The PDK used here is IHP SG13G2 with a modified .lib file: the timing, capacitance and power values were changed, while the .lef, .gds and wire RC files are unchanged. All results below are for the modified .lib, and differ from what the original PDK gives.

`config.mk`:
```
export PLATFORM = ihp-sg13g2
export DESIGN_NAME = neuron_act_flat
export DESIGN_NICKNAME = d
export VERILOG_FILES = /design/src/rtl/neuron_act_if.sv /design/src/rtl/neuron_act.sv /design/src/flat_wrapper.sv
export SDC_FILE = /design/constraint.sdc
export NUM_CORES = 1
export LEC_CHECK = 0
export BUFFER_PORTS_ARGS = -buffer_cell sg13g2_buf_4
export CAP_MARGIN = 20
export CORE_UTILIZATION = 64
export DETAILED_ROUTE_END_ITERATION = 12
export LIB_FILES = /design/modified/sg13g2_stdcell_typ_1p20V_25C.lib
export PLACE_DENSITY = 0.95
export SYNTH_ARGS = -nofsm -noshare
export SYNTH_HDL_FRONTEND = slang
export SYNTH_SLANG_ARGS = --single-unit
```
`constraint.sdc`:
```
create_clock -name clk -period 4.4 [get_ports clk]
set_input_delay 0.66 -clock clk [delete_from_list [all_inputs] [get_ports clk]]
set_output_delay 0.66 -clock clk [all_outputs]
set_load 0.005 [all_outputs]
```
`src/rtl/neuron_act_if.sv`:
```
// rtl/neuron_act_if.sv - result stream from the activation FIFO to the next layer's MAC
interface neuron_act_if #(
  parameter int IDX_W = 3
);
  logic             out_valid;
  logic [15:0]      out_data;
  logic [IDX_W-1:0] out_idx;
  logic             out_last;
  logic             out_ready;

  modport master (
    output out_valid,
    output out_data,
    output out_idx,
    output out_last,
    input  out_ready
  );

  modport slave (
    input  out_valid,
    input  out_data,
    input  out_idx,
    input  out_last,
    output out_ready
  );
endinterface

```
`src/rtl/neuron_act.sv`:
```
// rtl/neuron_act.sv - saturating bias add, piecewise-linear sigmoid and FWFT output FIFO
module neuron_act #(
  parameter int DEPTH       = 4,
  parameter int NUM_NEURONS = 8,
  parameter int IDX_W       = 3
) (
  input  logic                   clk,
  input  logic                   reset,
  input  logic                   done,
  input  logic [15:0]            mac_in,
  input  logic [15:0]            bias,
  neuron_act_if.master           ob,
  output logic [$clog2(DEPTH):0] fifo_count,
  output logic                   overflow,
  output logic                   busy
);

  localparam int PTR_W = $clog2(DEPTH);
  localparam int CNT_W = PTR_W + 1;
  localparam logic [IDX_W-1:0] LAST_IDX = IDX_W'(NUM_NEURONS - 1);
  localparam logic [CNT_W-1:0] FULL_CNT = CNT_W'(DEPTH);

  // Stage 1: saturating bias add and neuron tagging
  logic signed [16:0] sum17;
  logic [15:0]        sat_sum;
  logic               s1_valid;
  logic [15:0]        s1_sum;
  logic [IDX_W-1:0]   s1_idx;
  logic [IDX_W-1:0]   idx_cnt;

  assign sum17 = {mac_in[15], mac_in} + {bias[15], bias};

  always_comb begin
    sat_sum = sum17[15:0];
    if (sum17[16] != sum17[15]) begin
      sat_sum = sum17[16] ? 16'h8000 : 16'h7FFF;
    end
  end

  always_ff @(posedge clk or negedge reset) begin
    if (!reset) begin
      s1_valid <= 1'b0;
      s1_sum   <= '0;
      s1_idx   <= '0;
      idx_cnt  <= '0;
    end else begin
      s1_valid <= done;
      if (done) begin
        s1_sum  <= sat_sum;
        s1_idx  <= idx_cnt;
        idx_cnt <= (idx_cnt == LAST_IDX) ? '0 : idx_cnt + IDX_W'(1);
      end
    end
  end

  // Stage 2: magnitude, sign and region select; -32768 folds onto +32767
  logic [15:0]      s1_mag;
  logic [1:0]       s1_region;
  logic             s2_valid;
  logic [10:2]      s2_mag;
  logic             s2_neg;
  logic [1:0]       s2_region;
  logic [IDX_W-1:0] s2_idx;

  always_comb begin
    s1_mag = s1_sum;
    if (s1_sum[15]) begin
      s1_mag = (s1_sum == 16'h8000) ? 16'h7FFF : (~s1_sum + 16'd1);
    end
  end

  always_comb begin
    s1_region = 2'd0;
    if (s1_mag >= 16'd1280) begin
      s1_region = 2'd3;
    end else if (s1_mag >= 16'd608) begin
      s1_region = 2'd2;
    end else if (s1_mag >= 16'd256) begin
      s1_region = 2'd1;
    end
  end

  always_ff @(posedge clk or negedge reset) begin
    if (!reset) begin
      s2_valid  <= 1'b0;
      s2_mag    <= '0;
      s2_neg    <= 1'b0;
      s2_region <= '0;
      s2_idx    <= '0;
    end else begin
      s2_valid <= s1_valid;
      if (s1_valid) begin
        s2_mag    <= s1_mag[10:2];
        s2_neg    <= s1_sum[15];
        s2_region <= s1_region;
        s2_idx    <= s1_idx;
      end
    end
  end

  // Stage 3: segment evaluation; only magnitude bits each segment can reach are kept
  logic [8:0] y_pos;
  logic [8:0] y_val;

  always_comb begin
    case (s2_region)
      2'd3:    y_pos = 9'd256;
      2'd2:    y_pos = {3'b000, s2_mag[10:5]} + 9'd216;
      2'd1:    y_pos = {2'b00, s2_mag[9:3]} + 9'd160;
      default: y_pos = {3'b000, s2_mag[7:2]} + 9'd128;
    endcase
    y_val = s2_neg ? (9'd256 - y_pos) : y_pos;
  end

  // Output FIFO, first-word fall-through
  logic [8:0]       mem_data [DEPTH];
  logic [IDX_W-1:0] mem_idx  [DEPTH];
  logic             mem_last [DEPTH];
  logic [PTR_W-1:0] rd_ptr;
  logic [PTR_W-1:0] wr_ptr;
  logic [8:0]       hold_data;
  logic [IDX_W-1:0] hold_idx;
  logic             hold_last;
  logic             push;
  logic             pop;
  logic             full;
  logic             do_write;

  assign push     = s2_valid;
  assign pop      = ob.out_valid & ob.out_ready;
  assign full     = (fifo_count == FULL_CNT);
  // When full, a simultaneous pop frees the slot the write lands in
  assign do_write = push & (~full | pop);

  always_ff @(posedge clk) begin
    if (do_write) begin
      mem_data[wr_ptr] <= y_val;
      mem_idx[wr_ptr]  <= s2_idx;
      mem_last[wr_ptr] <= (s2_idx == LAST_IDX);
    end
  end

  always_ff @(posedge clk or negedge reset) begin
    if (!reset) begin
      rd_ptr     <= '0;
      wr_ptr     <= '0;
      fifo_count <= '0;
      overflow   <= 1'b0;
      hold_data  <= '0;
      hold_idx   <= '0;
      hold_last  <= 1'b0;
    end else begin
      if (do_write) begin
        wr_ptr <= wr_ptr + PTR_W'(1);
      end
      if (pop) begin
        rd_ptr    <= rd_ptr + PTR_W'(1);
        hold_data <= mem_data[rd_ptr];
        hold_idx  <= mem_idx[rd_ptr];
        hold_last <= mem_last[rd_ptr];
      end
      case ({do_write, pop})
        2'b10:   fifo_count <= fifo_count + CNT_W'(1);
        2'b01:   fifo_count <= fifo_count - CNT_W'(1);
        default: fifo_count <= fifo_count;
      endcase
      if (push && full && !pop) begin
        overflow <= 1'b1;
      end
    end
  end

  // Empty FIFO keeps presenting the last head that was popped
  assign ob.out_valid = (fifo_count != '0);
  assign ob.out_data  = {7'b0, (ob.out_valid ? mem_data[rd_ptr] : hold_data)};
  assign ob.out_idx   = ob.out_valid ? mem_idx[rd_ptr]  : hold_idx;
  assign ob.out_last  = ob.out_valid ? mem_last[rd_ptr] : hold_last;

  assign busy = s1_valid | s2_valid | ob.out_valid;

endmodule

```
`src/flat_wrapper.sv`:
```
// flat-port wrapper written by rule: the top's interface ports become plain ports
module neuron_act_flat 
#(
  parameter int DEPTH       = 4,
  parameter int NUM_NEURONS = 8,
  parameter int IDX_W       = 3
)
  (clk, reset, done, mac_in, bias, fifo_count, overflow, busy, ob_out_valid, ob_out_data, ob_out_idx, ob_out_last, ob_out_ready);
  neuron_act_if #(.IDX_W(IDX_W)) ob_i ();
  input  logic clk;
  input  logic reset;
  input  logic done;
  input  logic [15:0] mac_in;
  input  logic [15:0] bias;
  output logic [$clog2(DEPTH):0] fifo_count;
  output logic overflow;
  output logic busy;
  output wire logic [$bits(ob_i.out_valid)-1:0] ob_out_valid;
  output wire logic [$bits(ob_i.out_data)-1:0] ob_out_data;
  output wire logic [$bits(ob_i.out_idx)-1:0] ob_out_idx;
  output wire logic [$bits(ob_i.out_last)-1:0] ob_out_last;
  input wire logic [$bits(ob_i.out_ready)-1:0] ob_out_ready;
  assign ob_out_valid = ob_i.out_valid;
  assign ob_out_data = ob_i.out_data;
  assign ob_out_idx = ob_i.out_idx;
  assign ob_out_last = ob_i.out_last;
  assign ob_i.out_ready = ob_out_ready;
  neuron_act #(.DEPTH(DEPTH), .NUM_NEURONS(NUM_NEURONS), .IDX_W(IDX_W)) u_core (.clk(clk), .reset(reset), .done(done), .mac_in(mac_in), .bias(bias), .ob(ob_i), .fifo_count(fifo_count), .overflow(overflow), .busy(busy));
endmodule
```
`ihp-sg13g2_excerpts/config.mk`:
```
# Some lines of ihp-sg13g2/config.mk
# The design's config.mk overrides what is set with ?=.
export DONT_USE_CELLS += \
sg13g2_lgcp_1 \
sg13g2_sighold \
sg13g2_slgcp_1 \
sg13g2_dfrbp_2
export IO_PLACER_V ?= Metal2
export IO_PLACER_H ?= Metal3
export MIN_ROUTING_LAYER    ?= Metal2
export MAX_ROUTING_LAYER    ?= Metal5
```
`ihp-sg13g2_excerpts/tech.lef`:
```
# Some lines of ihp-sg13g2/lef/sg13g2_tech.lef
LAYER Metal2
  TYPE ROUTING ;
  DIRECTION VERTICAL ;
  PITCH 0.48 ;
  WIDTH 0.20 ;
END Metal2
LAYER Metal3
  TYPE ROUTING ;
  DIRECTION HORIZONTAL ;
  PITCH 0.42 ;
  WIDTH 0.20 ;
END Metal3
LAYER Metal4
  TYPE ROUTING ;
  DIRECTION VERTICAL ;
  PITCH 0.48 ;
  WIDTH 0.20 ;
END Metal4
LAYER Metal5
  TYPE ROUTING ;
  DIRECTION HORIZONTAL ;
  PITCH 0.42 ;
  WIDTH 0.20 ;
END Metal5
# Some lines of ihp-sg13g2/lef/sg13g2_stdcell.lef
SITE CoreSite
  CLASS CORE ;
  SIZE 0.48 BY 3.78 ;
END CoreSite
```
`ihp-sg13g2_excerpts/setRC.tcl`:
```
# Some lines of ihp-sg13g2/setRC.tcl
# Resistance in kohm and capacitance in pF, per um of wire. Final timing uses extracted values instead.
set_layer_rc -layer Metal2 -resistance 2.53519E-03 -capacitance 1.69121E-04
set_layer_rc -layer Metal3 -resistance 1.54329E-03 -capacitance 1.82832E-04
set_layer_rc -layer Metal4 -resistance 6.31424E-04 -capacitance 1.66454E-04
set_layer_rc -layer Metal5 -resistance 6.84051E-04 -capacitance 8.57431E-05
set_wire_rc -signal -resistance 2.07259E-03 -capacitance 1.73072E-04
set_wire_rc -clock -resistance 2.48603E-03 -capacitance 1.44812E-04
```
`ihp-sg13g2_excerpts/modified/cells.lib`:
```
/* modified .lib: these are not the original PDK's values */
/* An excerpt, not the whole library; the values are the modified ones that the flow read. It holds,
   for a selection of cell families, the type with the most instances after synthesis (run 1). It
   also covers part of the worst setup path after layout (run 1). Some of that path's arcs have
   their delay table, with only the index points near the path's slews and loads. Where several
   tables fit an arc's edges, the slowest sets its delay; tables that set no delay on this path are
   left out. The other tables are samples, cut to their first index points. Other cells, attributes
   and tables are omitted. */
/* /design/modified/sg13g2_stdcell_typ_1p20V_25C.lib (modified) */
library (sg13g2_stdcell_typ_1p20V_25C) {
  delay_model : table_lookup;
  capacitive_load_unit (1,pf);
  leakage_power_unit : "1pW";
  time_unit : "1ns";
  voltage_unit : "1V";
  nom_voltage : 1.2;
  power_lut_template (POWER_7x7ds1) {
    variable_1 : input_transition_time;
    variable_2 : total_output_net_capacitance;
  }
  lu_table_template (TIMING_DELAY_7x7ds1) {
    variable_1 : input_net_transition;
    variable_2 : total_output_net_capacitance;
  }
  power_lut_template (passive_POWER_7x1ds1) {
    variable_1 : input_transition_time;
  }
  cell (sg13g2_a221oi_1) {
    area : 14.5152;
    pin (Y) {
      direction : "output";
      function : "!((A1*A2)+(B1*B2)+C1)";
      timing () {
        related_pin : "A1";
        timing_sense : negative_unate;
        timing_type : combinational;
        when : "(A2 * B1 * !B2 * !C1)";
        cell_rise (TIMING_DELAY_7x7ds1) {
          index_1 ("0.0186, 0.0966, 0.174");
          index_2 ("0.0234, 0.039");
          values ( \
            "0.331938, 0.480515", \
            "0.364824, 0.51377", \
            "0.389613, 0.538876" \
          );
        }
      }
    }
    pin (A1) {
      direction : "input";
      capacitance : 0.00234357;
      rise_capacitance : 0.00232359;
      fall_capacitance : 0.00236356;
    }
    pin (A2) {
      direction : "input";
      capacitance : 0.00237195;
      rise_capacitance : 0.0024101;
      fall_capacitance : 0.00233381;
    }
    pin (B1) {
      direction : "input";
      capacitance : 0.00231038;
      rise_capacitance : 0.00230381;
      fall_capacitance : 0.00231695;
    }
    pin (B2) {
      direction : "input";
      capacitance : 0.00238627;
      rise_capacitance : 0.00243735;
      fall_capacitance : 0.00233519;
    }
    pin (C1) {
      direction : "input";
      capacitance : 0.00225616;
      rise_capacitance : 0.00231736;
      fall_capacitance : 0.00219496;
    }
  }
  cell (sg13g2_a22oi_1) {
    area : 10.8486;
    cell_leakage_power : 270.787;
    pin (Y) {
      direction : "output";
      function : "!((A1*A2)+(B1*B2))";
    }
    pin (A1) {
      direction : "input";
      capacitance : 0.00245185;
      rise_capacitance : 0.00243365;
      fall_capacitance : 0.00247005;
    }
    pin (A2) {
      direction : "input";
      capacitance : 0.0024456;
      rise_capacitance : 0.00248618;
      fall_capacitance : 0.00240502;
    }
    pin (B1) {
      direction : "input";
      capacitance : 0.00239992;
      rise_capacitance : 0.00250829;
      fall_capacitance : 0.00229155;
    }
    pin (B2) {
      direction : "input";
      capacitance : 0.00238216;
      rise_capacitance : 0.00243224;
      fall_capacitance : 0.00233208;
    }
  }
  cell (sg13g2_and2_1) {
    area : 9.072;
    cell_leakage_power : 227.056;
    pin (X) {
      direction : "output";
      function : "(A*B)";
    }
    pin (A) {
      direction : "input";
      capacitance : 0.00282224;
      rise_capacitance : 0.00282425;
      fall_capacitance : 0.00282022;
    }
    pin (B) {
      direction : "input";
      capacitance : 0.00281509;
      rise_capacitance : 0.00287434;
      fall_capacitance : 0.00275584;
    }
  }
  cell (sg13g2_and2_2) {
    area : 10.8864;
    pin (X) {
      direction : "output";
      function : "(A*B)";
      timing () {
        related_pin : "B";
        timing_sense : positive_unate;
        timing_type : combinational;
        cell_rise (TIMING_DELAY_7x7ds1) {
          index_1 ("0.0186, 0.0966");
          index_2 ("0.001, 0.0468");
          values ( \
            "0.0881093, 0.167502", \
            "0.122386, 0.202499" \
          );
        }
      }
    }
    pin (A) {
      direction : "input";
      capacitance : 0.00281789;
      rise_capacitance : 0.00282233;
      fall_capacitance : 0.00281344;
    }
    pin (B) {
      direction : "input";
      capacitance : 0.00283407;
      rise_capacitance : 0.00289867;
      fall_capacitance : 0.00276948;
    }
  }
  cell (sg13g2_buf_1) {
    area : 7.2576;
    cell_leakage_power : 189.745;
    pin (X) {
      direction : "output";
      function : "A";
      timing () {
        related_pin : "A";
        timing_sense : positive_unate;
        timing_type : combinational;
        cell_fall (TIMING_DELAY_7x7ds1) {
          index_1 ("0.0186, 0.0966, 0.174");
          index_2 ("0.0234, 0.039");
          values ( \
            "0.130548, 0.172757", \
            "0.171985, 0.214273", \
            "0.197791, 0.240212" \
          );
        }
      }
    }
    pin (A) {
      direction : "input";
      capacitance : 0.00178808;
      rise_capacitance : 0.00181126;
      fall_capacitance : 0.0017649;
    }
  }
  cell (sg13g2_dfrbpq_1) {
    area : 48.9888;
    cell_leakage_power : 658.566;
    pin (Q) {
      direction : "output";
      function : "IQ";
      timing () {
        related_pin : "CLK";
        timing_sense : non_unate;
        timing_type : rising_edge;
        cell_rise (TIMING_DELAY_7x7ds1) {
          index_1 ("0.0186, 0.0966, 0.174");
          index_2 ("0.001, 0.0234");
          values ( \
            "0.112545, 0.15952", \
            "0.139596, 0.186985", \
            "0.158077, 0.20538" \
          );
        }
      }
    }
    pin (CLK) {
      direction : "input";
      capacitance : 0.00285277;
      rise_capacitance : 0.00305843;
      fall_capacitance : 0.00261283;
      internal_power () {
        rise_power (passive_POWER_7x1ds1) {
          index_1 ("0.0186, 0.0966");
          values ( \
            "0.0134771, 0.0130058" \
          );
        }
      }
    }
    pin (D) {
      direction : "input";
      capacitance : 0.00146221;
      rise_capacitance : 0.00145182;
      fall_capacitance : 0.00147261;
    }
    pin (RESET_B) {
      direction : "input";
      capacitance : 0.00523926;
      rise_capacitance : 0.00524949;
      fall_capacitance : 0.00523073;
    }
    ff (IQ,IQN) {
      clear : "RESET_B'";
      clocked_on : "CLK";
      next_state : "D";
    }
  }
  cell (sg13g2_inv_1) {
    area : 5.4432;
    cell_leakage_power : 100.175;
    pin (Y) {
      direction : "output";
      function : "!(A)";
      timing () {
        related_pin : "A";
        timing_sense : negative_unate;
        timing_type : combinational;
        cell_rise (TIMING_DELAY_7x7ds1) {
          index_1 ("0.0186, 0.0966, 0.174");
          index_2 ("0.001, 0.0234, 0.039");
          values ( \
            "0.0154235, 0.0636727, 0.0961028", \
            "0.0298751, 0.0955342, 0.129256", \
            "0.0370945, 0.120773, 0.158428" \
          );
        }
      }
    }
    pin (A) {
      direction : "input";
      capacitance : 0.00332624;
      rise_capacitance : 0.00338627;
      fall_capacitance : 0.00326622;
    }
  }
  cell (sg13g2_mux2_1) {
    area : 18.144;
    cell_leakage_power : 445.874;
    pin (X) {
      direction : "output";
      function : "(!S*A0)+(S*A1)";
      timing () {
        related_pin : "A0";
        timing_sense : positive_unate;
        timing_type : combinational;
        cell_rise (TIMING_DELAY_7x7ds1) {
          index_1 ("0.0186, 0.0966");
          index_2 ("0.001, 0.0234, 0.039");
          values ( \
            "0.0505456, 0.0957274, 0.124127", \
            "0.0732667, 0.118661, 0.147123" \
          );
        }
      }
      internal_power () {
        related_pin : "S";
        rise_power (POWER_7x7ds1) {
          index_1 ("0.0186, 0.0966, 0.174");
          index_2 ("0.001, 0.0234, 0.039");
          values ( \
            "0.0149767, 0.0156047, 0.01565", \
            "0.014826, 0.0154221, 0.0155185", \
            "0.0147745, 0.0152538, 0.0153554" \
          );
        }
      }
    }
    pin (A0) {
      direction : "input";
      capacitance : 0.00280836;
      rise_capacitance : 0.00285124;
      fall_capacitance : 0.00276546;
    }
    pin (A1) {
      direction : "input";
      capacitance : 0.00291346;
      rise_capacitance : 0.00295617;
      fall_capacitance : 0.00287074;
    }
    pin (S) {
      direction : "input";
      capacitance : 0.00510081;
      rise_capacitance : 0.00514756;
      fall_capacitance : 0.00505407;
    }
  }
  cell (sg13g2_nand2_1) {
    area : 7.2576;
    cell_leakage_power : 82.8705;
    pin (Y) {
      direction : "output";
      function : "!(A*B)";
    }
    pin (A) {
      direction : "input";
      capacitance : 0.00294365;
      rise_capacitance : 0.00298619;
      fall_capacitance : 0.0029011;
    }
    pin (B) {
      direction : "input";
      capacitance : 0.00303768;
      rise_capacitance : 0.00315795;
      fall_capacitance : 0.0029174;
    }
  }
  cell (sg13g2_nand4_1) {
    area : 10.8864;
    pin (Y) {
      direction : "output";
      function : "!(A*B*C*D)";
      timing () {
        related_pin : "B";
        timing_sense : negative_unate;
        timing_type : combinational;
        cell_rise (TIMING_DELAY_7x7ds1) {
          index_1 ("0.0966, 0.174");
          index_2 ("0.001, 0.0234");
          values ( \
            "0.0515028, 0.118828", \
            "0.0652079, 0.149189" \
          );
        }
      }
    }
    pin (A) {
      direction : "input";
      capacitance : 0.00292845;
      rise_capacitance : 0.00296052;
      fall_capacitance : 0.00289637;
    }
    pin (B) {
      direction : "input";
      capacitance : 0.00307055;
      rise_capacitance : 0.00316912;
      fall_capacitance : 0.00297196;
    }
    pin (C) {
      direction : "input";
      capacitance : 0.00308965;
      rise_capacitance : 0.00320119;
      fall_capacitance : 0.00297811;
    }
    pin (D) {
      direction : "input";
      capacitance : 0.00305933;
      rise_capacitance : 0.0031837;
      fall_capacitance : 0.00293497;
    }
  }
  cell (sg13g2_nor2_1) {
    area : 7.2576;
    cell_leakage_power : 155.067;
    pin (Y) {
      direction : "output";
      function : "!(A+B)";
      timing () {
        related_pin : "A";
        timing_sense : negative_unate;
        timing_type : combinational;
        cell_rise (TIMING_DELAY_7x7ds1) {
          index_1 ("0.0186, 0.0966");
          index_2 ("0.001, 0.0234, 0.039");
          values ( \
            "0.0327194, 0.134875, 0.204903", \
            "0.0511763, 0.159151, 0.229414" \
          );
        }
      }
    }
    pin (A) {
      direction : "input";
      capacitance : 0.00297987;
      rise_capacitance : 0.00295194;
      fall_capacitance : 0.0030078;
    }
    pin (B) {
      direction : "input";
      capacitance : 0.00286068;
      rise_capacitance : 0.00293291;
      fall_capacitance : 0.00278843;
    }
  }
  cell (sg13g2_o21ai_1) {
    area : 9.072;
    cell_leakage_power : 219.087;
    pin (Y) {
      direction : "output";
      function : "!((A1+A2)*B1)";
      timing () {
        related_pin : "B1";
        timing_sense : negative_unate;
        timing_type : combinational;
        when : "(!A1 * A2)";
        cell_fall (TIMING_DELAY_7x7ds1) {
          index_1 ("0.3294, 0.6408, 1.263");
          index_2 ("0.001, 0.0234");
          values ( \
            "0.0619476, 0.203072", \
            "0.0767009, 0.263879", \
            "0.0944193, 0.3475" \
          );
        }
      }
      internal_power () {
        related_pin : "B1";
        rise_power (POWER_7x7ds1) {
          index_1 ("0.0186, 0.0966");
          index_2 ("0.001, 0.0234, 0.039");
          values ( \
            "0.00236481, 0.00308194, 0.00307129", \
            "0.00215065, 0.00275236, 0.00280677" \
          );
        }
      }
    }
    pin (A1) {
      direction : "input";
      capacitance : 0.00357384;
      rise_capacitance : 0.00367203;
      fall_capacitance : 0.00347566;
    }
    pin (A2) {
      direction : "input";
      capacitance : 0.00354104;
      rise_capacitance : 0.00373919;
      fall_capacitance : 0.00334288;
    }
    pin (B1) {
      direction : "input";
      capacitance : 0.00340221;
      rise_capacitance : 0.0034976;
      fall_capacitance : 0.00330682;
    }
  }
  cell (sg13g2_or3_1) {
    area : 12.7008;
    cell_leakage_power : 115.827;
    pin (X) {
      direction : "output";
      function : "(A+B+C)";
      timing () {
        related_pin : "A";
        timing_sense : positive_unate;
        timing_type : combinational;
        cell_rise (TIMING_DELAY_7x7ds1) {
          index_1 ("0.0186, 0.0966");
          index_2 ("0.001, 0.0234");
          values ( \
            "0.050354, 0.103114", \
            "0.0822448, 0.135312" \
          );
        }
      }
    }
    pin (A) {
      direction : "input";
      capacitance : 0.00293148;
      rise_capacitance : 0.00294344;
      fall_capacitance : 0.00291954;
    }
    pin (B) {
      direction : "input";
      capacitance : 0.00285622;
      rise_capacitance : 0.00289775;
      fall_capacitance : 0.00281469;
    }
    pin (C) {
      direction : "input";
      capacitance : 0.00271548;
      rise_capacitance : 0.00282431;
      fall_capacitance : 0.00260666;
    }
  }
  cell (sg13g2_tiehi) {
    area : 7.2576;
    cell_leakage_power : 111.487;
    pin (L_HI) {
      direction : "output";
      function : "1";
    }
  }
  cell (sg13g2_xnor2_1) {
    area : 14.5152;
    cell_leakage_power : 186.976;
    pin (Y) {
      direction : "output";
      function : "!(A^B)";
      timing () {
        related_pin : "A";
        timing_sense : non_unate;
        timing_type : combinational;
        cell_rise (TIMING_DELAY_7x7ds1) {
          index_1 ("0.0186, 0.0966, 0.174");
          index_2 ("0.001, 0.0234, 0.039");
          values ( \
            "0.0620116, 0.212513, 0.315036", \
            "0.0934091, 0.249185, 0.352122", \
            "0.112914, 0.280858, 0.384685" \
          );
        }
      }
    }
    pin (A) {
      direction : "input";
      capacitance : 0.0059591;
      rise_capacitance : 0.00599428;
      fall_capacitance : 0.00592392;
    }
    pin (B) {
      direction : "input";
      capacitance : 0.00539361;
      rise_capacitance : 0.00541619;
      fall_capacitance : 0.00537103;
    }
  }
}
```
Results with the modified .lib:
### Cells and area after synthesis (run 1), for the excerpt's cell types

Instances and area:

| cell type | number | area (um^2) |
|---|---|---|
| dfrbpq_1 | 112 | 5486.7 |
| nand2_1 | 68 | 493.5 |
| o21ai_1 | 65 | 589.7 |
| mux2_1 | 63 | 1143.1 |
| buf_1 | 46 | 333.8 |
| xnor2_1 | 39 | 566.1 |
| inv_1 | 31 | 168.7 |
| a22oi_1 | 29 | 314.6 |
| nor2_1 | 28 | 203.2 |
| and2_1 | 8 | 72.6 |
| a221oi_1 | 4 | 58.1 |
| nand4_1 | 4 | 43.5 |
| or3_1 | 2 | 25.4 |
| and2_2 | 1 | 10.9 |
| tiehi | 1 | 7.3 |
| types not in the excerpt (24) | 155 | 2184.5 |
| all cells | 656 | 11701.8 |

### Cell delays on the worst setup path of the routed design (run 1)

With extracted wires. A load is pins plus wire; the timer also models wire resistance, so a delay can differ from the table's value at that load.

| launch | value |
|---|---|
| path type | input port to flip-flop |
| arrival at the input port | 0.6600 ns |

Arcs:

| cell type | timing arc | edges | input wire delay (ns) | input slew (ns) | output load (pF) | cell delay (ns) |
|---|---|---|---|---|---|---|
| buf_4 | A -> X | rise -> rise | 0.0000 | 0.0001 | 0.0212 | 0.0935 |
| nand3_1 | C -> Y | rise -> fall | 0.0003 | 0.0440 | 0.0104 | 0.1059 |
| a221oi_1 | B1 -> Y | fall -> rise | 0.0001 | 0.0923 | 0.0268 | 0.3829 |
| a21oi_2 | A2 -> Y | rise -> fall | 0.0003 | 0.4173 | 0.0142 | 0.1809 |
| a221oi_1 | A1 -> Y | fall -> rise | 0.0002 | 0.1123 | 0.0250 | 0.3848 |
| o21ai_1 | B1 -> Y | rise -> fall | 0.0006 | 0.3939 | 0.0100 | 0.1256 |
| nand4_1 | B -> Y | fall -> rise | 0.0001 | 0.1026 | 0.0109 | 0.0829 |
| and2_2 | B -> X | rise -> rise | 0.0001 | 0.0650 | 0.0079 | 0.1205 |
| a21oi_2 | A1 -> Y | rise -> fall | 0.0001 | 0.0358 | 0.0057 | 0.0568 |
| buf_1 | A -> X | fall -> fall | 0.0000 | 0.0456 | 0.0267 | 0.1537 |
| buf_1 | A -> X | fall -> fall | 0.0004 | 0.1075 | 0.0249 | 0.1796 |
| a22oi_1 | B1 -> Y | fall -> rise | 0.0003 | 0.1014 | 0.0055 | 0.1262 |

| end of the path | value |
|---|---|
| arrival time | 2.6560 ns |
| required time | 4.6923 ns |
| slack | 2.0363 ns |

Results with the modified .lib:
==> results.md, run 1 <==
- R2r setup slk: 2780 ps
- Setup ws final: 2040 ps
- XOR/XNOR share of the synthesized area: 0.0633
- Compound-Gate Fraction of Synth Area: 0.111
- Switching Fraction: 0.194
- Hold-fix buffers at CTS: 0
- Worst r2r path cells: 8
- Clk pwr share: 0.117
- Non-Filler Instances: roughly 750
- Die span in x: 170 um
- Largest net degree at the start of global routing: 17
- Max Root-Sink Buffers: 2
- Worst slew margin: 0.798
- Vias: 4903
- First-pass GRT wire length: 30600 um
- Critical path class: input port to flip-flop
- Core footprint: 0.0178 mm^2
- Final Cycle Share: 0.537
- Placed Cells incl. Taps: 735
- Multiplexer share of the synthesized area: 0.140
- Layout Skew: 4.12 ps
- # resized after CTS: 0
- Worst flop-to-flop path endpoint: u_core.mem_data[3][2]
- GRT Resource Usage Total: 0.0913
- Tap Count: 0
- Hold EP: u_core.push
- Util after Layout: 0.719
- Number of global-route vias before repair: between 4000 and 5000
- Area contributors post-synth: dfrbpq_1, mux2_1, o21ai_1
- Nets: 790
- Routing usage on Metal2: 0.263
- Main combinational cell family by area after synthesis: multiplexers
- Leakage: between 700 and 800 nW
- RSZ-0062 raised after global routing: no
- Synthesis Warnings: 1
- Final Hold Vio Count: 0
- Routed Antenna Nets: 0
- CP max FO: 8
- Worst-path clk slew: 50 ps
- Busiest grt layer: Metal2
- Drt via density: 6.52
- Peak VDD IR: 2100 uV
- Diodes inserted: 0
- Switching Power: 0.849 mW
- Tmin final: 2360 ps
- Setup tns final: 0 ps
- Max-Cap Viols: 0
- FF+latch count, synth: 112
- CP startpoint kind: input port
- DRC viols: 0
- Library cells used by synthesis: 39
- First DRT Iteration DRCs: 327
- CTS root buf: buf_4
- Required time of the critical path: 4690 ps
- Worst-Skew Late Latency: 390 ps
- Fillers: 724
- Power Density: 342 mW/mm^2
- H-tree depth: 4
- Initial Utilization: 0.656
- Placed wire-length estimate: around 15000 um
- WL/cell: 25.4 um
- Sequential share of power: 0.574
- Final setup viols: 0
- IO Pins: 62
- Multi-input logic area: 0.00527 mm^2
- Metal3 GRT Util: 0.116
- Drt total wl: 19100 um
- FP Rows: 35
- CTS tree: built
- Main synth FF type: dfrbpq_1
- Outcome: finished with violations
- Synth-to-Final Area Change: 9.64%
- Routability cong.: 0.514
- Max Fclk: between 400 and 500 MHz
- Synth top area share: 0.469
- Comb power frac: 0.309
- Clock Sinks: roughly 110
- TritonCTS Buffers: 17
- Metal4 Use GR: 0.00393
- IO buf count: between 50 and 60
- Initial antenna violation count: 0
- Hold WC Path Type: flip-flop to flip-flop
- DR pass1 iterations: 4
- Simple-Gate Fraction of Synth Area: 0.136
- Int Pwr: between 3 and 4 mW
- Slew Viols, Final: 0
- Gr ovfl total: 0
- Chip Height: roughly 170 um
- Pre-CTS setup slack: between 1500 and 2000 ps
- Sequential share of the synthesized area: 0.469
- Register Area: 0.00549 mm^2
- Worst r2r src: u_core.push
- # Post-CTS Setup Buffers: 0
- Share of layout cells above drive strength 1: 0.126
- DIE AREA: 0.0290 mm^2
- Post-Syn Area per Cell: 17.8 um^2
- Pins over their fanout limit: 1
- Hold path cells: 0
- CP Data Arrival Time: 2660 ps
- Post-Syn Area: 0.0117 mm^2
- Violated checks: fanout limit
- Cells after Synth: 656
- Synth area leader: dfrbpq_1
- Slew @ Worst Pin: approximately 510 ps
- Crit end category: flip-flop
- Hold Startpoint: u_core.s1_valid
-- area by class of cell --
class,count,share of cell area
clock buffers,17,0.0305
flip-flops and latches,112,0.428
inverters,34,0.0148
tie cells,59,0.0334
repair buffers,92,0.0826
multi-input cells,438,0.411
-- cells in the mapped netlist, types with 9 or more instances --
library cell  number
xnor2_1           39
mux2_1            63
a21oi_1           22
buf_8              9
a22oi_1           29
buf_1             46
dfrbpq_1         112
nand2b_1          10
nand2b_2          10
nand2_1           68
nand3_1           16
inv_1             31
o21ai_1           65
buf_4             10
xor2_1            12
mux4_1            13
nor2_1            28
-- metal layers --
layer	up-vias	routed length (um)	part of all wire
Metal5	-	0	0
Metal1	2484	-	-
Metal3	210	6970	0.37
Metal4	0	1090	0.057
Metal2	2209	11000	0.58
-- kinds of logic after synthesis --
kind of cell	after synthesis
DFF	112
muxes	76
other	2
and+or+nand+nor	181
xor gates and xnor gates	51
buffers and inverters	104
AOI/OAI and AO/OA	130
-- how the worst max path moves through the flow --
stage,startpoint,end,slack (ps)
after detailed placement,bias[0],u_core.s1_sum[4],1660
after CTS,bias[0],u_core.s1_sum[4],2070
after floorplan,bias[0],u_core.s1_sum[10],2410
after global routing,bias[0],u_core.s1_sum[4],1950
after global placement,bias[0],u_core.s1_sum[4],1850
final,bias[0],u_core.s1_sum[4],2040
-- state kept, by name, summed over array words and instances (netlist names) --
register and flops:
u_core.fifo_count 3, u_core.hold_data 9, u_core.hold_idx 3, u_core.hold_last 1, u_core.idx_cnt 3, u_core.mem_data 36, u_core.mem_idx 12, u_core.mem_last 4
u_core.overflow 1, u_core.push 1, u_core.rd_ptr 2, u_core.s1_idx 3, u_core.s1_sum 16, u_core.s1_valid 1, u_core.s2_idx 3, u_core.s2_mag 9
u_core.s2_neg 1, u_core.s2_region 2, u_core.wr_ptr 2
-- power by group through the flow --
stage | combinational (mW) | clock (mW) | sequential (mW)
after CTS | 1.36 | 0.517 | 2.51
final | 1.36 | 0.512 | 2.51
after floorplan | 1.13 | 0 | 2.42
after global routing | 1.45 | 0.553 | 2.55
after detailed placement | 1.34 | 0 | 2.53
after global placement | 1.29 | 0 | 2.50
-- critical path, stage by stage --
cell and delay [ps]:
buf_4 90, nand3_1 110, a221oi_1 380, a21oi_2 180, a221oi_1 380, o21ai_1 130
nand4_1 80, and2_2 120, a21oi_2 60, buf_1 150, buf_1 180, a22oi_1 130
-- placed cells by master (no fill, tap or decap), types with 10 or more instances in the layout --
cell      netlist  routed
a22oi_1        29      29
nand2b_2       10      10
nor2_1         28      28
tiehi           1      52
xnor2_1        39      39
buf_4          10      55
buf_1          46      38
xor2_1         12      12
mux2_1         63      63
inv_1          31      31
buf_8           9      16
nand3_1        16      16
o21ai_1        65      65
mux4_1         13      13
a21oi_1        22      22
nand2b_1       10      10
nand2_1        68      68
dfrbpq_1      112     112
-- per-stage QoR --
| stage | instance area [um^2] | hold WS, ps | power (mW) |
|---|---|---|---|
| final | 12800 | 201 | 4.38 |
| after global routing | 12800 | 208 | 4.55 |
| after CTS | 12800 | 199 | 4.39 |
| after detailed placement | 12400 | 192 | 3.88 |
| after global placement | 12400 | 188 | 3.79 |
| after floorplan | 12100 | 135 | 3.55 |
(Power assumes the default switching activity.)
==> inputs of run 2 (changes only) <==
--- a/config.mk
+++ b/config.mk
@@ -5,12 +5,13 @@
 export SDC_FILE = /design/constraint.sdc
 export NUM_CORES = 1
 export LEC_CHECK = 0
+export ABC_AREA = 1
 export BUFFER_PORTS_ARGS = -buffer_cell sg13g2_buf_4
 export CAP_MARGIN = 20
-export CORE_UTILIZATION = 64
+export CORE_UTILIZATION = 59
 export DETAILED_ROUTE_END_ITERATION = 12
 export LIB_FILES = /design/modified/sg13g2_stdcell_typ_1p20V_25C.lib
-export PLACE_DENSITY = 0.95
+export PLACE_DENSITY = 0.92
 export SYNTH_ARGS = -nofsm -noshare
 export SYNTH_HDL_FRONTEND = slang
 export SYNTH_SLANG_ARGS = --single-unit
==> constraint.sdc (replaced) <==
create_clock -name clk -period 2.2 [get_ports clk]
set_input_delay 0.33 -clock clk [delete_from_list [all_inputs] [get_ports clk]]
set_output_delay 0.33 -clock clk [all_outputs]
set_load 0.005 [all_outputs]
Results with the modified .lib:
==> results.md, run 2 <==
- Design Area, Final: 0.0127 mm^2
- Metal3 Routed Length: between 6000 and 7000 um
- FF+latch count, synth: 112
- Synthesis Warnings: 1
- Largest registers: u_core.mem_data x36, u_core.s1_sum x16, u_core.mem_idx x12
- Placed wire-length estimate: 13800 um
- Share of layout cells above drive strength 1: 0.108
- Peak VDD IR: 5410 uV
- Diodes inserted: 0
- H-tree depth: 4
- Worst flop-to-flop path endpoint: u_core.mem_data[0][7]
- Tap Count: 0
- WL/cell: between 15 and 20 um
- Slew Viols, Final: 0
- Routability cong.: 0.488
- Power Density: about 640 mW/mm^2
- Slew @ Worst Pin: 351 ps
- Clock Sinks: 112
- Pins over their fanout limit: 1
- RSZ-0062 raised after global routing: no
- CP Data Arrival Time: between 1500 and 2000 ps
- Worst-path clk slew: ~40 ps
- Final Cycle Share: 0.860
- First-pass GRT wire length: between 20000 and 30000 um
- Metal4 routed WL: 669 um
- CTS root buf: buf_4
- Setup tns final: 0 ps
- Hold WC Path Type: input port to flip-flop
- Worst r2r src: u_core.s2_region[0]
- Final setup viols: 0
- DP Area: ~0.012 mm^2
- Nets: 921
- Crit end category: output pin
- FP Rows: 36
- Max-Cap Viols: 0
- Most frequent cells after synthesis: nand2_1, nor2_1, dfrbpq_1
- Hold path cells: 3
- Worst-Skew Late Latency: between 300 and 400 ps
- Max Root-Sink Buffers: 2
- Largest net degree at the start of global routing: 17
- Synth top area share: 0.491
- CP max FO: 8
- Routed Antenna Nets: 0
- Die span in x: 173 um
- Layout Skew: 4.77 ps
- Synth area leader: dfrbpq_1
- Chip Height: 173 um
- Leakage: 788 nW
- Library cells used by synthesis: 32
- DR pass1 iterations: 4
- Most frequent cell after synthesis: nand2_1
- Max Fclk: between 500 and 600 MHz
- GRT Resource Usage Total: 0.0818
- Tmin final: 1890 ps
- Number of global-route vias before repair: 4900
- Tot Pwr: 8.10 mW
- Initial Utilization: 0.598
- TritonCTS Buffers: 17
- Violated checks: fanout limit
- Cells after Synth: 747
- Outcome: finished with violations
- Area contributors post-synth: dfrbpq_1, nand2_1, nor2_1
- R2r setup slk: 640 ps
- Post-Syn Area: 0.0112 mm^2
- Hold EP: u_core.s1_sum[15]
- Required time of the critical path: 1870 ps
- Drt total wl: 17200 um
- DIE AREA: about 0.030 mm^2
- Top reg by flops: u_core.mem_data
- Worst r2r path cells: 14
- Fillers: 919
- Worst slew margin: 0.860
- Drt via density: roughly 5.5
- Metal2 Wirelength: roughly 9600 um
- CTS tree: built
- IO Pins: just over 60
- Most common cell after layout, fill and taps aside: nand2_1
- Initial antenna violation count: 0
- # resized after CTS: 0
- # Post-CTS Setup Buffers: 0
- Gr ovfl total: 0
- Most frequent cells in the layout: nand2_1, nor2_1, dfrbpq_1
- Critical path class: flip-flop to output pin
- Sequential share of the synthesized area: 0.491
- Hold-fix buffers at CTS: 0
- First DRT Iteration DRCs: 253
- Synth-to-Final Area Change: 14.0%
- Hold Startpoint: done
- Final Hold Vio Count: 0
- Post-Syn Area per Cell: 15.0 um^2
- Max reg flops: 36
- Core footprint: between 0.015 and 0.02 mm^2
- DRC viols: 0
- IO buf count: 54
- Vias: between 4000 and 5000
- CP startpoint kind: flip-flop
- Main synth FF type: dfrbpq_1
## run 2: routing by layer
layer / vias to the layer above / GRT usage
Metal5: - / 0
Metal4: 2 / 0.00261
Metal3: 129 / 0.120
Metal2: 2062 / 0.215
Metal1: 2695 / -
## run 2: power by group
group	switching, mW	internal, mW	total (mW)
logic	1.01	1.31	2.32
clock network	0.430	0.583	1.01
registers	0.270	4.49	4.76
total	1.71	6.39	8.10
## run 2: how the worst max path moves through the flow
stage / startpoint / to / slack, ps
floorplan: mac_in[2] / u_core.s1_sum[9] / 670
global placement: mac_in[2] / u_core.s1_sum[0] / 420
detailed placement: mac_in[2] / u_core.s1_sum[1] / 350
CTS: u_core.rd_ptr[0] / ob_out_data[6] / 290
global route: u_core.rd_ptr[0] / ob_out_data[6] / 150
finish: u_core.rd_ptr[0] / ob_out_data[4] / 310
## run 2: cell families after synthesis
logic type	share of synthesized area
xor+xnor	0.0520
simple gates	0.224
other cells	0.00130
flops	0.491
buf+inv	0.0672
mux	0.0520
compound gates	0.113
## run 2: cell type report
| class | count | area [um^2] | area share |
|---|---|---|---|
| inverter | 73 | 403 | 0.0316 |
| clock buffer | 17 | 392 | 0.0308 |
| tie | 59 | 428 | 0.0336 |
| multi-input combinational | 523 | 4920 | 0.386 |
| sequential | 112 | 5490 | 0.431 |
| timing repair buffer | 99 | 1110 | 0.0872 |
## run 2: critical path, stage by stage, from the launching register on
cell and delay (ps):
dfrbpq_1 170, inv_1 100, buf_1 210, buf_1 220, nand2_1 70, a22oi_1 150
nand2_1 80, o21ai_1 40, buf_4 130
## run 2: metrics by stage
step / hold slack (ps) / setup slack [ps] / instances / utilization
global placement: 144 / 418 / 866 / 0.661
detailed placement: 151 / 354 / 866 / 0.661
finish: 118 / 309 / 883 / 0.682
CTS: 99.2 / 290 / 883 / 0.682
floorplan: 135 / 666 / 804 / -
global route: 99.8 / 154 / 883 / 0.682
==> inputs of run 3 (changes only) <==
--- a/config.mk
+++ b/config.mk
@@ -5,13 +5,13 @@
 export SDC_FILE = /design/constraint.sdc
 export NUM_CORES = 1
 export LEC_CHECK = 0
-export ABC_AREA = 1
 export BUFFER_PORTS_ARGS = -buffer_cell sg13g2_buf_4
 export CAP_MARGIN = 20
-export CORE_UTILIZATION = 59
+export CORE_UTILIZATION = 60
 export DETAILED_ROUTE_END_ITERATION = 12
 export LIB_FILES = /design/modified/sg13g2_stdcell_typ_1p20V_25C.lib
 export PLACE_DENSITY = 0.92
+export REMOVE_ABC_BUFFERS = 1
 export SYNTH_ARGS = -nofsm -noshare
 export SYNTH_HDL_FRONTEND = slang
 export SYNTH_SLANG_ARGS = --single-unit
Results with the modified .lib:
==> results.md, run 3 (synthesis results as in run 1) <==
- Outcome: finished with violations
- Violated checks: fanout limit
- Largest registers: u_core.mem_data x36, u_core.s1_sum x16, u_core.mem_idx x12
- Power Density: between 700 and 800 mW/mm^2
- DIE AREA: approximately 0.03 mm^2
- CTS root buf: buf_8
- First DRT Iteration DRCs: approximately 290
- Most frequent cells in the layout: dfrbpq_1, nand2_1, o21ai_1
- Critical path class: flip-flop to output pin
- WL/cell: about 25 um
- Number of global-route vias before repair: 4901
- H-tree depth: 4
- Tap Count: 0
- Max Root-Sink Buffers: 2
- IO Pins: a little over 60
- Largest net degree at the start of global routing: 17
- Final Cycle Share: 0.824
- FP Rows: 36
- Diodes inserted: 0
- Max-Cap Viols: 0
- DP Area: between 0.01 and 0.015 mm^2
- First-pass GRT wire length: roughly 32000 um
- Final Hold Vio Count: 0
- Vias: 4788
- # resized after CTS: 0
- # Post-CTS Setup Buffers: 0
- Synth-to-Final Area Change: 12.9%
- Leakage: 827 nW
- Setup tns final: 0 ps
- TritonCTS Buffers: 17
- Tmin final: 1810 ps
- Most common cell after layout, fill and taps aside: dfrbpq_1
- Final setup viols: 0
- Initial Utilization: 0.618
- Hold-fix buffers at CTS: 0
- CTS tree: built
- Fillers: 780
- Routability cong.: 0.518
- Slew Viols, Final: 0
- Required time of the critical path: about 1900 ps
- Max reg flops: 36
- DRC viols: 0
- Pins over their fanout limit: 1
- Peak VDD IR: between 15000 and 20000 uV
- Clk pwr share: 0.177
- Chip Height: around 170 um
- RSZ-0062 raised after global routing: no
- Routed Antenna Nets: 0
- Hold WC Path Type: input port to asynchronous set/reset pin
- Slew @ Worst Pin: 417 ps
- Comb power frac: 0.291
- GRT Resource Usage Total: 0.0876
- Drt via density: 6.34
- Switching Power: 1.80 mW
- Drt total wl: roughly 19000 um
- Gr ovfl total: 0
- Max Fclk: 551 MHz
- Clock Sinks: 112
- Share of layout cells above drive strength 1: 0.126
- Crit end category: output pin
- Layout Skew: 4.33 ps
- Worst-Skew Late Latency: 330 ps
- CP Data Arrival Time: between 1000 and 1500 ps
- Initial antenna violation count: 0
- Worst slew margin: 0.834
- CP startpoint kind: flip-flop
- Die span in x: 175 um
- DR pass1 iterations: 5
- Placed wire-length estimate: roughly 14000 um
- Design Area, Final: 0.0132 mm^2
- Int Pwr: 7.65 mW
- IO buf count: 54
- Switching Fraction: 0.191
- CP max FO: 8
- Worst-path clk slew: 40 ps
- Nets: 793
- Core footprint: 0.0189 mm^2
- Sequential share of power: 0.532
- Top reg by flops: u_core.mem_data
- Hold_ws: 196 ps
run 3: cell count changes in the layout (fill, tap and decap cells not counted), sizes merged, moves of 5 or more:
cell	delta
nand2b	+13
a22oi	+8
mux4	+13
nor2b	-8
nand3	+8
mux2	+31
a21oi	-11
nor2	-107
inv	-39
nand2	-71
and3	+5
and2	+5
xnor2	+9
run 3: layout make-up:
class	instances	area (um^2)	share of cell area
flip-flops and latches	112	5490	0.415
multi-input cells	438	5270	0.399
repair buffers	95	1080	0.0819
clock buffers	17	749	0.0567
tie cells	59	428	0.0324
inverters	34	191	0.0144
run 3: metal layers:
metal	global-route usage	routed length (um)	vias up
Metal1	-	-	2480
Metal2	0.243	10800	2169
Metal3	0.116	7470	139
Metal4	0.00756	949	0
Metal5	0	0	-
run 3: worst paths after layout:
check                           slack, ps  cells past startpoint             startpoint               endpoint
max in group asynchronous            1360                      3                  reset    u_core.hold_data[6]
worst max-delay path                  390                      4   u_core.fifo_count[1]         ob_out_data[0]
worst min-delay path                  200                      1                  reset   u_core.fifo_count[1]
worst min register to register        210                      2  u_core.mem_data[1][4]  u_core.mem_data[1][4]
min in group clk                      210                      2  u_core.mem_data[1][4]  u_core.mem_data[1][4]
worst max register to register        670                     10    u_core.s2_region[0]  u_core.mem_data[2][7]
run 3: critical path, stage by stage (launching register included):
cell and delay, ps:
dfrbpq_1 170, nor3_1 350, buf_1 360, mux2_1 170, buf_4 100
run 3: power groups by stage:
stage | sequential [mW] | combinational [mW] | clock [mW]
floorplan | 4.96 | 2.02 | 0
detailed placement | 5.05 | 2.70 | 0
global route | 5.09 | 2.94 | 1.75
CTS | 5.03 | 2.76 | 1.68
finish | 5.03 | 2.75 | 1.67
global placement | 4.99 | 2.61 | 0
run 3: stage by stage:
stage	utilization	cells	worst slack, ps	total power [mW]
global route	0.697	755	280	9.78
finish	0.697	755	386	9.45
floorplan	-	643	464	6.98
global placement	0.658	738	299	7.60
detailed placement	0.658	738	182	7.74
CTS	0.697	755	366	9.47
